<file path="src/rtl/alu_share_arbiter.sv">
// Two-requester arbiter in front of one shared add / shift-add multiply unit.
// Define ARB_ROUND_ROBIN_EN for round-robin arbitration; otherwise requester 0 has fixed priority.
module alu_share_arbiter #(
  parameter int WIDTH = 8
) (
  input  logic               clk,
  input  logic               rst,
  input  logic [1:0]         req_valid,
  output logic [1:0]         req_ready,
  input  logic [1:0]         req_op,
  input  logic [2*WIDTH-1:0] req_a,
  input  logic [2*WIDTH-1:0] req_b,
  output logic               rsp_valid,
  output logic               rsp_id,
  output logic [2*WIDTH-1:0] rsp_data,
  output logic               busy,
  output logic [1:0]         dbg_state
);

  // Handshake: a request transfers on the rising edge where req_valid[i] and
  // req_ready[i] are both high; req_ready is only offered in IDLE and never
  // while rst is high. Responses are single-cycle pulses without backpressure.

  localparam int CW = (WIDTH > 1) ? $clog2(WIDTH) : 1;

  typedef enum logic [1:0] {
    IDLE = 2'd0,
    EXEC = 2'd1,
    RESP = 2'd2
  } state_t;

  state_t             state_q;
  logic               op_q;
  logic               id_q;
  logic [2*WIDTH-1:0] mcand_q;
  logic [WIDTH-1:0]   mplier_q;
  logic [2*WIDTH-1:0] acc_q;
  logic [CW-1:0]      cnt_q;

  logic [1:0]         grant;
  logic               accept;
  logic               gid;
  logic [WIDTH-1:0]   a_sel;
  logic [WIDTH-1:0]   b_sel;
  logic [WIDTH:0]     sum;
  logic [2*WIDTH-1:0] acc_next;

`ifdef ARB_ROUND_ROBIN_EN
  logic last_q;

  // On contention, grant whichever requester was not granted last.
  always_comb begin
    grant = 2'b00;
    if (req_valid == 2'b11)
      grant = last_q ? 2'b01 : 2'b10;
    else if (req_valid[0])
      grant = 2'b01;
    else if (req_valid[1])
      grant = 2'b10;
  end

  always_ff @(posedge clk) begin
    if (rst)
      last_q <= 1'b1;
    else if (accept)
      last_q <= gid;
  end
`else
  always_comb begin
    grant = 2'b00;
    if (req_valid[0])
      grant = 2'b01;
    else if (req_valid[1])
      grant = 2'b10;
  end
`endif

  assign req_ready = (state_q == IDLE && !rst) ? grant : 2'b00;
  assign accept    = |(req_valid & req_ready);
  assign gid       = req_ready[1];
  assign a_sel     = gid ? req_a[2*WIDTH-1:WIDTH] : req_a[WIDTH-1:0];
  assign b_sel     = gid ? req_b[2*WIDTH-1:WIDTH] : req_b[WIDTH-1:0];

  // Add reuses the operand registers: a sits in the low half of mcand_q.
  assign sum      = {1'b0, mcand_q[WIDTH-1:0]} + {1'b0, mplier_q};
  assign acc_next = acc_q + (mplier_q[0] ? mcand_q : '0);
  assign dbg_state = state_q;

  always_ff @(posedge clk) begin
    if (rst) begin
      state_q   <= IDLE;
      rsp_valid <= 1'b0;
      rsp_id    <= 1'b0;
      rsp_data  <= '0;
      busy      <= 1'b0;
      cnt_q     <= '0;
      op_q      <= 1'b0;
      id_q      <= 1'b0;
      mcand_q   <= '0;
      mplier_q  <= '0;
      acc_q     <= '0;
    end else begin
      case (state_q)
        IDLE: begin
          rsp_valid <= 1'b0;
          if (accept) begin
            op_q     <= req_op[gid];
            id_q     <= gid;
            mcand_q  <= {{WIDTH{1'b0}}, a_sel};
            mplier_q <= b_sel;
            acc_q    <= '0;
            cnt_q    <= '0;
            busy     <= 1'b1;
            state_q  <= EXEC;
          end
        end
        EXEC: begin
          if (!op_q) begin
            rsp_data  <= {{(WIDTH-1){1'b0}}, sum};
            rsp_id    <= id_q;
            rsp_valid <= 1'b1;
            state_q   <= RESP;
          end else begin
            // One LSB-first shift-add step per cycle; fixed WIDTH steps.
            acc_q    <= acc_next;
            mcand_q  <= mcand_q << 1;
            mplier_q <= mplier_q >> 1;
            cnt_q    <= cnt_q + CW'(1);
            if (cnt_q == CW'(WIDTH-1)) begin
              rsp_data  <= acc_next;
              rsp_id    <= id_q;
              rsp_valid <= 1'b1;
              state_q   <= RESP;
            end
          end
        end
        RESP: begin
          rsp_valid <= 1'b0;
          busy      <= 1'b0;
          state_q   <= IDLE;
        end
        default: begin
          rsp_valid <= 1'b0;
          busy      <= 1'b0;
          state_q   <= IDLE;
        end
      endcase
    end
  end

endmodule

</file>
<file path="config.mk">
export PLATFORM = ihp-sg13g2
export DESIGN_NAME = alu_share_arbiter
export DESIGN_NICKNAME = d
export VERILOG_FILES = /design/src/rtl/alu_share_arbiter.sv
export SDC_FILE = /design/constraint.sdc
export NUM_CORES = 1
export LEC_CHECK = 0
export BUFFER_PORTS_ARGS = -buffer_cell sg13g2_buf_1
export CORE_AREA = 30 30 276 157
export DETAILED_ROUTE_END_ITERATION = 10
export DIE_AREA = 0 0 306 187
export GPL_TIMING_DRIVEN = 0
export SLEW_MARGIN = 20
export SYNTH_ARGS = -nofsm -noshare
export SYNTH_HDL_FRONTEND = slang
export SYNTH_SLANG_ARGS = --single-unit
</file>
<file path="constraint.sdc">
create_clock -name clk -period 3.35 [get_ports clk]
set_clock_uncertainty 0.2 [all_clocks]
set_input_delay 0.67 -clock clk [delete_from_list [all_inputs] [get_ports clk]]
set_output_delay 0.67 -clock clk [all_outputs]
set_load 0.005 [all_outputs]
</file>
<file path="ihp-sg13g2_excerpts/config.mk">
# From ihp-sg13g2/config.mk (excerpt)
# The design's config.mk overrides what is set with ?=.
export DONT_USE_CELLS += \
sg13g2_lgcp_1 \
sg13g2_sighold \
sg13g2_slgcp_1 \
sg13g2_dfrbp_2
export MIN_ROUTING_LAYER    ?= Metal2
export MAX_ROUTING_LAYER    ?= Metal5
</file>
<file path="ihp-sg13g2_excerpts/tech.lef">
# From ihp-sg13g2/lef/sg13g2_tech.lef (excerpt)
LAYER Metal2
  TYPE ROUTING ;
  DIRECTION VERTICAL ;
  PITCH 0.48 ;
  WIDTH 0.20 ;
END Metal2
LAYER Metal3
  TYPE ROUTING ;
  DIRECTION HORIZONTAL ;
  PITCH 0.42 ;
  WIDTH 0.20 ;
END Metal3
LAYER Metal4
  TYPE ROUTING ;
  DIRECTION VERTICAL ;
  PITCH 0.48 ;
  WIDTH 0.20 ;
END Metal4
LAYER Metal5
  TYPE ROUTING ;
  DIRECTION HORIZONTAL ;
  PITCH 0.42 ;
  WIDTH 0.20 ;
END Metal5
# From ihp-sg13g2/lef/sg13g2_stdcell.lef (excerpt)
SITE CoreSite
  CLASS CORE ;
  SIZE 0.48 BY 3.78 ;
END CoreSite
</file>
<file path="ihp-sg13g2_excerpts/setRC.tcl">
# From ihp-sg13g2/setRC.tcl (excerpt)
# kohm/um and pF/um, for estimates until the routed wires are extracted.
set_layer_rc -layer Metal2 -resistance 2.53519E-03 -capacitance 1.69121E-04
set_layer_rc -layer Metal3 -resistance 1.54329E-03 -capacitance 1.82832E-04
set_layer_rc -layer Metal4 -resistance 6.31424E-04 -capacitance 1.66454E-04
set_layer_rc -layer Metal5 -resistance 6.84051E-04 -capacitance 8.57431E-05
set_wire_rc -signal -resistance 2.07259E-03 -capacitance 1.73072E-04
set_wire_rc -clock -resistance 2.48603E-03 -capacitance 1.44812E-04
</file>
<file path="ihp-sg13g2_excerpts/cells.lib">
/* Excerpt of the cell library that the flow read, with its values unchanged. It holds, for a
   selection of cell families, the type with the most instances after synthesis of the first run.
   Some cells of the worst setup path after synthesis of the first run are included. Delay tables
   are given for some arcs of that path. Other cells, attributes and tables are omitted. */
/* ihp-sg13g2/lib/sg13g2_stdcell_typ_1p20V_25C.lib */
library (sg13g2_stdcell_typ_1p20V_25C) {
  delay_model : table_lookup;
  capacitive_load_unit (1,pf);
  leakage_power_unit : "1pW";
  time_unit : "1ns";
  voltage_unit : "1V";
  nom_temperature : 25;
  nom_voltage : 1.2;
  operating_conditions (sg13g2_stdcell_typ_1p20V_25C) {
    process : 1;
    temperature : 25;
    voltage : 1.2;
  }
  lu_table_template (TIMING_DELAY_7x7ds1) {
    variable_1 : input_net_transition;
    variable_2 : total_output_net_capacitance;
  }
  cell (sg13g2_a21oi_1) {
    area : 9.072;
    cell_leakage_power : 114.477;
    pin (Y) {
      direction : "output";
      function : "!((A1*A2)+B1)";
    }
    pin (A1) {
      direction : "input";
      capacitance : 0.00301392;
    }
    pin (A2) {
      direction : "input";
      capacitance : 0.00304949;
    }
    pin (B1) {
      direction : "input";
      capacitance : 0.00287829;
    }
  }
  cell (sg13g2_buf_1) {
    area : 7.2576;
    pin (X) {
      direction : "output";
      function : "A";
      timing () {
        related_pin : "A";
        timing_sense : positive_unate;
        timing_type : combinational;
        cell_rise (TIMING_DELAY_7x7ds1) {
          index_1 ("0.0186, 0.0966, 0.174, 0.3294, 0.6408, 1.263, 2.5074");
          index_2 ("0.001, 0.0234, 0.039, 0.0648, 0.108, 0.18, 0.3");
          values ( \
            "0.0497009, 0.115315, 0.158891, 0.230819, 0.350969, 0.551218, 0.884669", \
            "0.0829743, 0.149228, 0.192875, 0.26469, 0.385024, 0.585176, 0.91895", \
            "0.103788, 0.170779, 0.214343, 0.286279, 0.406452, 0.606907, 0.940268", \
            "0.132908, 0.202704, 0.246186, 0.317797, 0.437829, 0.63809, 0.971759", \
            "0.172056, 0.249008, 0.292117, 0.363637, 0.483223, 0.683356, 1.01661", \
            "0.224761, 0.315172, 0.358203, 0.429152, 0.5489, 0.747993, 1.08054", \
            "0.295565, 0.406667, 0.45348, 0.525325, 0.64542, 0.845755, 1.1786" \
          );
        }
      }
    }
    pin (A) {
      direction : "input";
      capacitance : 0.00226339;
    }
  }
  cell (sg13g2_dfrbpq_1) {
    area : 48.9888;
    cell_leakage_power : 510.516;
    pin (Q) {
      direction : "output";
      function : "IQ";
    }
    pin (CLK) {
      direction : "input";
      capacitance : 0.00276968;
    }
    pin (D) {
      direction : "input";
      capacitance : 0.00141962;
    }
    pin (RESET_B) {
      direction : "input";
      capacitance : 0.00508666;
    }
    ff (IQ,IQN) {
      clear : "RESET_B'";
      clocked_on : "CLK";
      next_state : "D";
    }
  }
  cell (sg13g2_inv_1) {
    area : 5.4432;
    pin (Y) {
      direction : "output";
      function : "!(A)";
      timing () {
        related_pin : "A";
        timing_sense : negative_unate;
        timing_type : combinational;
        cell_rise (TIMING_DELAY_7x7ds1) {
          index_1 ("0.0186, 0.0966, 0.174, 0.3294, 0.6408, 1.263, 2.5074");
          index_2 ("0.001, 0.0234, 0.039, 0.0648, 0.108, 0.18, 0.3");
          values ( \
            "0.0205647, 0.0848969, 0.128137, 0.199515, 0.318905, 0.518173, 0.849492", \
            "0.0398334, 0.127379, 0.172342, 0.243951, 0.363448, 0.563548, 0.894211", \
            "0.0494593, 0.16103, 0.211237, 0.285953, 0.405855, 0.604919, 0.93662", \
            "0.06145, 0.213087, 0.276414, 0.363301, 0.491278, 0.693125, 1.02497", \
            "0.0755205, 0.288689, 0.374069, 0.487653, 0.64212, 0.86334, 1.20383", \
            "0.0904964, 0.386189, 0.508826, 0.663145, 0.869187, 1.1435, 1.52963", \
            "0.103076, 0.507299, 0.680755, 0.904929, 1.19043, 1.56201, 2.05537" \
          );
        }
      }
    }
    pin (A) {
      direction : "input";
      capacitance : 0.00286745;
    }
  }
  cell (sg13g2_nand2_1) {
    area : 7.2576;
    cell_leakage_power : 81.2456;
    pin (Y) {
      direction : "output";
      function : "!(A*B)";
      timing () {
        related_pin : "A";
        timing_sense : negative_unate;
        timing_type : combinational;
        cell_fall (TIMING_DELAY_7x7ds1) {
          index_1 ("0.0186, 0.0966, 0.174, 0.3294, 0.6408, 1.263, 2.5074");
          index_2 ("0.001, 0.0234, 0.039, 0.0648, 0.108, 0.18, 0.3");
          values ( \
            "0.0301493, 0.124142, 0.187883, 0.29313, 0.469409, 0.762919, 1.25192", \
            "0.0529312, 0.165599, 0.230177, 0.335584, 0.511926, 0.805905, 1.2946", \
            "0.0657727, 0.201198, 0.27019, 0.377409, 0.55381, 0.84744, 1.33675", \
            "0.083334, 0.257155, 0.338092, 0.455491, 0.636576, 0.930417, 1.41947", \
            "0.108238, 0.339725, 0.442995, 0.58445, 0.789091, 1.09727, 1.58804", \
            "0.142924, 0.458353, 0.594399, 0.778627, 1.03151, 1.38982, 1.91688", \
            "0.191579, 0.617376, 0.80621, 1.05328, 1.38733, 1.84044, 2.47157" \
          );
        }
      }
    }
    pin (A) {
      direction : "input";
      capacitance : 0.00288593;
    }
    pin (B) {
      direction : "input";
      capacitance : 0.00297812;
    }
  }
  cell (sg13g2_nor2_1) {
    area : 7.2576;
    cell_leakage_power : 82.9235;
    pin (Y) {
      direction : "output";
      function : "!(A+B)";
    }
    pin (A) {
      direction : "input";
      capacitance : 0.00304068;
    }
    pin (B) {
      direction : "input";
      capacitance : 0.00291906;
    }
  }
}
</file>
======== The excerpt's cells in the synthesized netlist of the first run ========
cells by type
  cell                           count  total area (um^2)
  nor2_1                         84     609.6
  a21oi_1                        79     716.7
  dfrbpq_1                       66     3233.3
  nand2_1                        63     457.2
  buf_1                          45     326.6
  inv_1                          18     98.0
  types not in the excerpt (32)  291    3497.5
  all cells                      646    8938.9

======== Slew, load and delay along the worst setup path after synthesis of the first run ========
Ideal clock, no wire load.
start of the path
  kind .................................... input -> output
  input arrival ........................... 0.6700 ns
arcs
  cell     pins    edges         slew at the input (ns)  output load (pF)  cell delay (ns)
  buf_1    A -> X  fall -> fall  0.0000                  0.0228            0.0982
  nor3_1   C -> Y  fall -> rise  0.0779                  0.0088            0.1452
  nand2_1  A -> Y  rise -> fall  0.1539                  0.0050            0.0859
  inv_1    A -> Y  fall -> rise  0.0643                  0.0304            0.1298
  buf_1    A -> X  rise -> rise  0.1333                  0.0333            0.1872
end of the path
  arrival ................................. 1.3163 ns
  required time ........................... 2.4800 ns
  setup slack ............................. 1.1637 ns

==> flow_summary.rst, run 1 <==
.. list-table::
   :header-rows: 1

   * - Metric
     - Value
   * - Overall die area
     - approximately 57000 um^2
   * - Aggregate global-route resource usage
     - 0.0609
   * - Unrepaired setup endpoints after global routing
     - no
   * - Number of global-route vias before repair
     - 5500
   * - Final cycle utilization of the critical path
     - 0.897
   * - Resized cells post-CTS
     - 0
   * - Crit-path max FO
     - 8
   * - Actual transition at the worst max-transition pin
     - ~0.46 ns
   * - DRC violations left
     - 0
   * - Number of cell instances on the worst register-to-register path
     - 15
   * - Routed WL
     - around 26000 um
   * - Instance count of the mapped netlist
     - 646
   * - Number of warnings printed during yosys synthesis
     - 1
   * - Total Nets Final
     - approximately 880
   * - Vias post-DR
     - 5117
   * - Maximum clock frequency
     - 0.333 GHz
   * - Number of sinks on the clock net
     - 66
   * - FILL cells
     - around 2000
   * - Number of vias per cell
     - approximately 6
   * - Wire length of the first global-routing pass
     - around 39000 um
   * - Max_slew headroom
     - 0.818
   * - Crit path required time
     - ~3.3 ns
   * - Number of antenna violations at the first check in global routing
     - 0
   * - Antenna Violating Nets Remaining
     - 0
   * - Maximum clock path buffer count
     - 2
   * - Maximum Capacitance Violations
     - 0
   * - Number of placed cells counting well taps
     - a little over 800
   * - Root buf cell
     - sg13g2_buf_8
   * - Layout overhead on the synthesized area
     - 23.4%
   * - Final global-route overflow total
     - 0
   * - Setup crit end kind
     - flip-flop
   * - Status
     - finished with violations
   * - WS Path Type
     - flip-flop to flip-flop
   * - Non-filler cells in the finished layout
     - between 800 and 900
   * - Total count of max-transition violations in the final report
     - 0
   * - Share of final-layout standard cells stronger than drive strength 1
     - 0.0552
   * - Most instantiated library cell after synthesis
     - sg13g2_nor2_1
   * - Number of max-fanout violations in the final report
     - 1
   * - Synth Area per Inst
     - about 14 um^2
   * - Worst slack after detailed placement
     - roughly 0.4 ns
   * - DPL Wire Length
     - around 21000 um
   * - Clock transition at the register clock pins on the worst setup and hold paths after CTS
     - about 0.030 ns
   * - Final antenna diode count
     - 0
   * - Length of the first detailed-routing pass in iterations
     - 4
   * - Total negative slack
     - 0 ns
   * - Min-Delay Path Class
     - flip-flop to flip-flop
   * - Total count of hold-check failures in the final report
     - 0
   * - Most frequent cells after synthesis
     - 84 x sg13g2_nor2_1, 79 x sg13g2_a21oi_1, 66 x sg13g2_dfrbpq_1
   * - Ports
     - slightly above 60
   * - Weighted congestion reported at the end of routability-driven placement
     - 0.512
   * - Synth Flop Type
     - sg13g2_dfrbpq_1
   * - Pin count of the biggest net entering global routing
     - 17
   * - Sequential share of the synthesized area
     - 0.362
   * - Post-cts hold buffer count
     - 0
   * - Data arrival, critical path
     - about 3 ns
   * - Time the worst path needs with I/O delays and setup
     - 3.00 ns
   * - Crit path launch type
     - flip-flop
   * - Share of the synthesized area in the top cell type
     - 0.362
   * - Power density over the cells
     - 217 nW/um^2
   * - Number of buffer cells added on primary ports
     - 59
   * - Final setup margin
     - around 0.35 ns
   * - Final setup violation count
     - 0
   * - Flop and latch count out of synthesis
     - between 60 and 70
   * - Worst reg2reg setup slack
     - between 0.3 and 0.4 ns
   * - Peak supply drop
     - around 3000 uV
   * - Postcts setup bufs
     - 0
   * - Horiz. Die Dim
     - a little over 300 um
   * - Synth top area cells
     - sg13g2_dfrbpq_1 36%, sg13g2_a21oi_1 8.0%, sg13g2_nor2_1 6.8%
   * - Number of violations reported at the end of detailed-routing iteration 0
     - about 330
   * - Hold Path Cell Cnt
     - 2
   * - Routed WL per cell
     - roughly 30 um
   * - Maximum level of the CTS H-tree
     - 4
   * - N_taps
     - 0
   * - Critical Path Source
     - mcand_q[1]$_SDFFE_PP0P_
   * - Starting utilization of the core area
     - 0.292
   * - Placeable core region
     - between 30000 and 40000 um^2
   * - Cts bufs inserted
     - 17
   * - Number of different library cells in the post-synthesis netlist
     - 38
   * - Insertion delay to the later sink of the worst-skew pair
     - ~0.30 ns
   * - TritonCTS clock tree
     - done
   * - Endpoint of the worst register-to-register path
     - rsp_data[13]$_SDFFE_PP0P_
   * - Violated checks
     - fanout limit
   * - P_leak
     - ~1300 nW
   * - Worst reg2reg path startpoint
     - mcand_q[1]$_SDFFE_PP0P_
   * - Endpoint, Worst Hold
     - id_q$_SDFFE_PP0P_
   * - Largest area contributor in the synthesized netlist
     - sg13g2_dfrbpq_1
   * - Synth Cell Area
     - just under 9000 um^2
   * - Chip Height
     - ~190 um
   * - Hold Path Origin
     - id_q$_SDFFE_PP0P_
   * - Std-Cell Rows
     - 33
[cells in the final DEF, fill, tap and decap left out, types with 18 or more instances in the layout]
master,count
sg13g2_a21oi_1,79
sg13g2_o21ai_1,47
sg13g2_xnor2_1,27
sg13g2_inv_1,32
sg13g2_nor2_1,84
sg13g2_nand3_1,33
sg13g2_dfrbpq_1,66
sg13g2_buf_1,154
sg13g2_buf_16,19
sg13g2_tiehi,66
sg13g2_and2_1,23
sg13g2_nand2_1,63
sg13g2_a221oi_1,28
sg13g2_a22oi_1,18
[report_power, final]
| part | internal (mW) | switching [mW] |
|---|---|---|
| registers | 1.10 | 0.0126 |
| logic | 0.0828 | 0.152 |
| clock network | 0.726 | 0.316 |
[metal layers]
layer	vias to the layer above	track usage	wire [um]
Metal1	2621	-	-
Metal2	2340	0.112	10500
Metal3	134	0.125	14500
Metal4	22	0.000539	633
Metal5	-	0.00340	469
[cell families (layout without fill, tap and decap cells)]
family,count (synthesis),after routing,synth area share
xor gates and xnor gates,37,37,0.0601
buffers and inverters,88,228,0.101
other,1,66,0.000812
AOI/OAI and AO/OA,182,182,0.210
and+or+nand+nor,261,261,0.244
muxes,11,11,0.0225
DFF,66,66,0.362
[through the flow]
step | hold WS (ns) | power [mW] | cell area [um^2] | util
floorplan | 0.0616 | 1.26 | 9410 | -
global placement | 0.0761 | 1.33 | 9840 | 0.321
detailed placement | 0.0757 | 1.35 | 10200 | 0.333
CTS | 0.0835 | 2.40 | 11000 | 0.360
global route | 0.101 | 2.46 | 11000 | 0.360
finish | 0.0821 | 2.39 | 11000 | 0.360
[flip-flops by register name, summed over array words and instances (netlist names)]
name / count
rsp_id: 1
acc_q: 16
busy: 1
cnt_q: 3
rsp_data: 16
op_q: 1
mcand_q: 16
dbg_state: 2
id_q: 1
rsp_valid: 1
mplier_q: 8
[how the worst max path moves through the flow]
| stage | slack, ns | endpoint | cells after the start |
|---|---|---|---|
| after floorplan | 1.16 | req_ready[1] | 5 |
| after global placement | 0.62 | req_ready[1] | 6 |
| after detailed placement | 0.39 | rsp_data[13]$_SDFFE_PP0P_ | 15 |
| after CTS | 0.37 | rsp_data[13]$_SDFFE_PP0P_ | 15 |
| after global routing | 0.24 | rsp_data[13]$_SDFFE_PP0P_ | 15 |
| final | 0.35 | rsp_data[13]$_SDFFE_PP0P_ | 15 |
[cell type report]
class	instances	area, um^2	share of cell area
Clock inverter	14	76.2	0.00691
Inverter	21	123	0.0112
Buffer	67	782	0.0709
Tie cell	66	479	0.0434
Sequential cell	66	3230	0.293
Multi-Input combinational cell	491	4790	0.435
Clock buffer	17	749	0.0680
Timing Repair Buffer	109	791	0.0717
[worst max-delay path, stage by stage, from the launching register on]
cell and delay, ns:
sg13g2_dfrbpq_1 0.17, sg13g2_buf_4 0.09, sg13g2_buf_1 0.17, sg13g2_a22oi_1 0.11, sg13g2_or3_1 0.23, sg13g2_and4_1 0.13
sg13g2_or4_2 0.26, sg13g2_o21ai_1 0.11, sg13g2_buf_4 0.12, sg13g2_buf_1 0.16, sg13g2_a221oi_1 0.22, sg13g2_a21oi_1 0.14
sg13g2_nor4_1 0.08, sg13g2_a221oi_1 0.35, sg13g2_mux2_1 0.27, sg13g2_o21ai_1 0.06
(Power assumes the default switching activity.)
==> run 2: changes to the inputs <==
BUFFER_PORTS_ARGS = -buffer_cell sg13g2_buf_4   (was -buffer_cell sg13g2_buf_1)
CTS_CLUSTER_SIZE = 6   (was not set)
==> run 2 against run 1 <==
Effect of this change:
- the run still ends with fanout limit unresolved
- flip-flop and latch count stayed put
- wire length decreased by 1.3%
- core utilization grew 1.4 points
- fmax is 0.85% higher
- combinational power is 7% higher
- cell area grew 3.9%
- worst setup slack better by 0.025 ns
- critical path type unchanged
- critical endpoint unchanged
==> flow_summary.rst, run 2 (synthesis results as in run 1) <==
.. list-table::
   :header-rows: 1

   * - Metric
     - Value
   * - Share of final-layout standard cells stronger than drive strength 1
     - 0.125 (+0.0693)
   * - Chip Height
     - 187 um (unchanged)
   * - Total count of hold-check failures in the final report
     - 0 (unchanged)
   * - Maximum clock frequency
     - 0.336 GHz (+0.85%)
   * - Area after detailed placement
     - 10600 um^2 (+4.2%)
   * - Final cycle utilization of the critical path
     - 0.889 (-0.00755)
   * - Commonest non-fill, non-tap cells in the layout
     - 95 x sg13g2_buf_1, 84 x sg13g2_nor2_1, 79 x sg13g2_a21oi_1, 70 x sg13g2_buf_4
   * - Number of global-route vias before repair
     - 5460 (-0.73%)
   * - Insertion delay to the later sink of the worst-skew pair
     - 0.30 ns (about the same)
   * - Hold slack
     - 0.100 ns (+0.0178 ns)
   * - Final setup violation count
     - 0 (unchanged)
   * - Hold Path Cell Cnt
     - 2 (unchanged)
   * - Crit path launch type
     - flip-flop
   * - Antenna Violating Nets Remaining
     - 0 (unchanged)
   * - Overall die area
     - 57200 um^2 (unchanged)
   * - Final Total Pwr
     - 2.42 mW (+1.2%)
   * - Power density over the cells
     - 211 nW/um^2 (-2.6%)
   * - Critical path's slowest cell
     - sg13g2_a221oi_1
   * - Post-cts hold buffer count
     - 0 (unchanged)
   * - Critical path's largest stage delay
     - 0.34 ns (about the same)
   * - FILL cells
     - 1964 (-2.6%)
   * - Setup crit end kind
     - flip-flop
   * - Routed WL per cell
     - 30.3 um (-1.3%)
   * - Largest registers ranked by flip-flop count
     - acc_q: 16 flops, mcand_q: 16 flops, rsp_data: 16 flops
   * - TritonCTS clock tree
     - done
   * - Layout overhead on the synthesized area
     - 28.2%
   * - Total Nets Final
     - 877 (unchanged)
   * - Starting utilization of the core area
     - 0.292 (unchanged)
   * - Final global-route overflow total
     - 0 (unchanged)
   * - Root buf cell
     - sg13g2_buf_8
   * - Metal3 layer wire length in the routed design
     - 14700 um (+0.84%)
   * - Maximum level of the CTS H-tree
     - 4 (unchanged)
   * - Top routing layer used
     - Metal5
   * - Wire length of the first global-routing pass
     - 38300 um (-1.4%)
   * - Data arrival, critical path
     - 2.94 ns (-0.02 ns)
   * - Postcts setup bufs
     - 0 (unchanged)
   * - Unrepaired setup endpoints after global routing
     - no
   * - Number of violations reported at the end of detailed-routing iteration 0
     - 301 (-7.7%)
   * - Actual transition at the worst max-transition pin
     - 0.506 ns (+0.0499 ns)
   * - Maximum clock path buffer count
     - 2 (unchanged)
   * - Number of cell instances on the worst register-to-register path
     - 15 (unchanged)
   * - Status
     - finished with violations
   * - Wire length on Metal2
     - 10200 um (-2.8%)
   * - Placeable core region
     - 30700 um^2 (unchanged)
   * - Number of buffer cells added on primary ports
     - 59 (unchanged)
   * - Horiz. Die Dim
     - 306 um (unchanged)
   * - Clock transition at the register clock pins on the worst setup and hold paths after CTS
     - 0.03 ns (about the same)
   * - Number of sinks on the clock net
     - 66 (unchanged)
   * - Detailed-routed wire length on Metal4
     - 690 um (+9.0%)
   * - Time the worst path needs with I/O delays and setup
     - 2.98 ns (-0.0253 ns)
   * - Number of antenna violations at the first check in global routing
     - 0 (unchanged)
   * - Most frequent standard cell in the layout excluding fill and tap cells
     - sg13g2_buf_1
   * - DPL Wire Length
     - 21300 um (-0.56%)
   * - Total count of max-transition violations in the final report
     - 0 (unchanged)
   * - Worst path cell trace
     - buf_4, buf_1, a22oi_1, or3_1, and4_1, or4_2, o21ai_1, buf_4, buf_1, a221oi_1, a21oi_1, nor4_1, a221oi_1, mux2_1, o21ai_1
   * - Total stage count of the critical path
     - 15 (unchanged)
   * - Number of max-fanout violations in the final report
     - 1 (unchanged)
   * - Aggregate global-route resource usage
     - 0.0600 (-0.000971)
   * - Min-Delay Path Class
     - flip-flop to flip-flop
   * - Crit path buf inv count
     - 4 (unchanged)
   * - Final antenna diode count
     - 0 (unchanged)
   * - Crit path required time
     - 3.31 ns (about the same)
   * - P_leak
     - 1270 nW (-0.77%)
   * - Final Cell Area
     - 11500 um^2 (+3.9%)
   * - Pin count of the biggest net entering global routing
     - 17 (unchanged)
   * - Routed WL
     - 25800 um (-1.3%)
   * - N_taps
     - 0 (unchanged)
   * - DRC violations left
     - 0 (unchanged)
   * - Length of the first detailed-routing pass in iterations
     - 4 (unchanged)
   * - Ports
     - 61 (unchanged)
   * - Fraction of the core area covered by cells at the end of the flow
     - 0.374 (+0.0140)
   * - Resized cells post-CTS
     - 0 (unchanged)
   * - Violated checks
     - fanout limit
   * - Crit-path max FO
     - 8 (unchanged)
   * - Cts bufs inserted
     - 17 (unchanged)
   * - Maximum Capacitance Violations
     - 0 (unchanged)
   * - Vias post-DR
     - 5123 (+0.12%)
   * - Max_slew headroom
     - 0.798 (-0.0199)
   * - Cell class contributing the biggest share of worst-path delay
     - compound AO/OA/AOI/OAI gates
   * - Weighted congestion reported at the end of routability-driven placement
     - 0.511 (-0.21%)
   * - Total negative slack
     - 0 ns (unchanged)
   * - Number of vias per cell
     - 6.02 (+0.12%)
   * - Peak supply drop
     - 2470 uV (-18%)
   * - Std-Cell Rows
     - 33 (unchanged)
   * - WS Path Type
     - flip-flop to flip-flop
run 2: changes by cell type in the layout (fill, tap and decap cells not counted):
| cell | before | now |
|---|---|---|
| sg13g2_buf_1 | 154 | 95 |
| sg13g2_buf_4 | 11 | 70 |
run 2: stage by stage:
step                worst slack (ns)  cells
global route                   0.272    851
detailed placement             0.435    820
global placement               0.604    770
finish                         0.372    851
CTS                            0.436    851
floorplan                       1.16    711
run 2: layer usage:
| metal | vias to the layer above | track usage |
|---|---|---|
| Metal3 | 152 | 0.126 |
| Metal4 | 12 | 0.00138 |
| Metal2 | 2345 | 0.108 |
| Metal1 | 2614 | - |
| Metal5 | - | 0.00137 |
run 2: report_power, final:
| part | internal [mW] | total (mW) | switching (mW) |
|---|---|---|---|
| Sequential | 1.10 | 1.11 | 0.0132 |
| Clock | 0.727 | 1.06 | 0.327 |
| Combinational | 0.102 | 0.251 | 0.150 |
| Total | 1.93 | 2.42 | 0.490 |
run 2: worst paths after layout:
check | end | slack [ns] | startpoint
setup / recovery | rsp_data[13]$_SDFFE_PP0P_ | 0.37 | mcand_q[1]$_SDFFE_PP0P_
hold / removal | id_q$_SDFFE_PP0P_ | 0.1 | id_q$_SDFFE_PP0P_
setup reg to reg | rsp_data[13]$_SDFFE_PP0P_ | 0.37 | mcand_q[1]$_SDFFE_PP0P_
hold reg to reg | id_q$_SDFFE_PP0P_ | 0.1 | id_q$_SDFFE_PP0P_
run 2: final cells by class:
class,count,area (um^2),share of cell area
multi-input combinational,491,4790,0.418
sequential,66,3230,0.282
clock buffer,17,749,0.0654
tie,66,479,0.0418
inverter,21,123,0.0108
timing repair buffer,109,1220,0.106
buffer,67,782,0.0683
clock inverter,14,76.2,0.00665
run 2: worst min-delay path: stages, from the launching register on:
cell and delay, ns:
sg13g2_dfrbpq_1 0.18, sg13g2_a21oi_1 0.05, sg13g2_nor2b_1 0.03
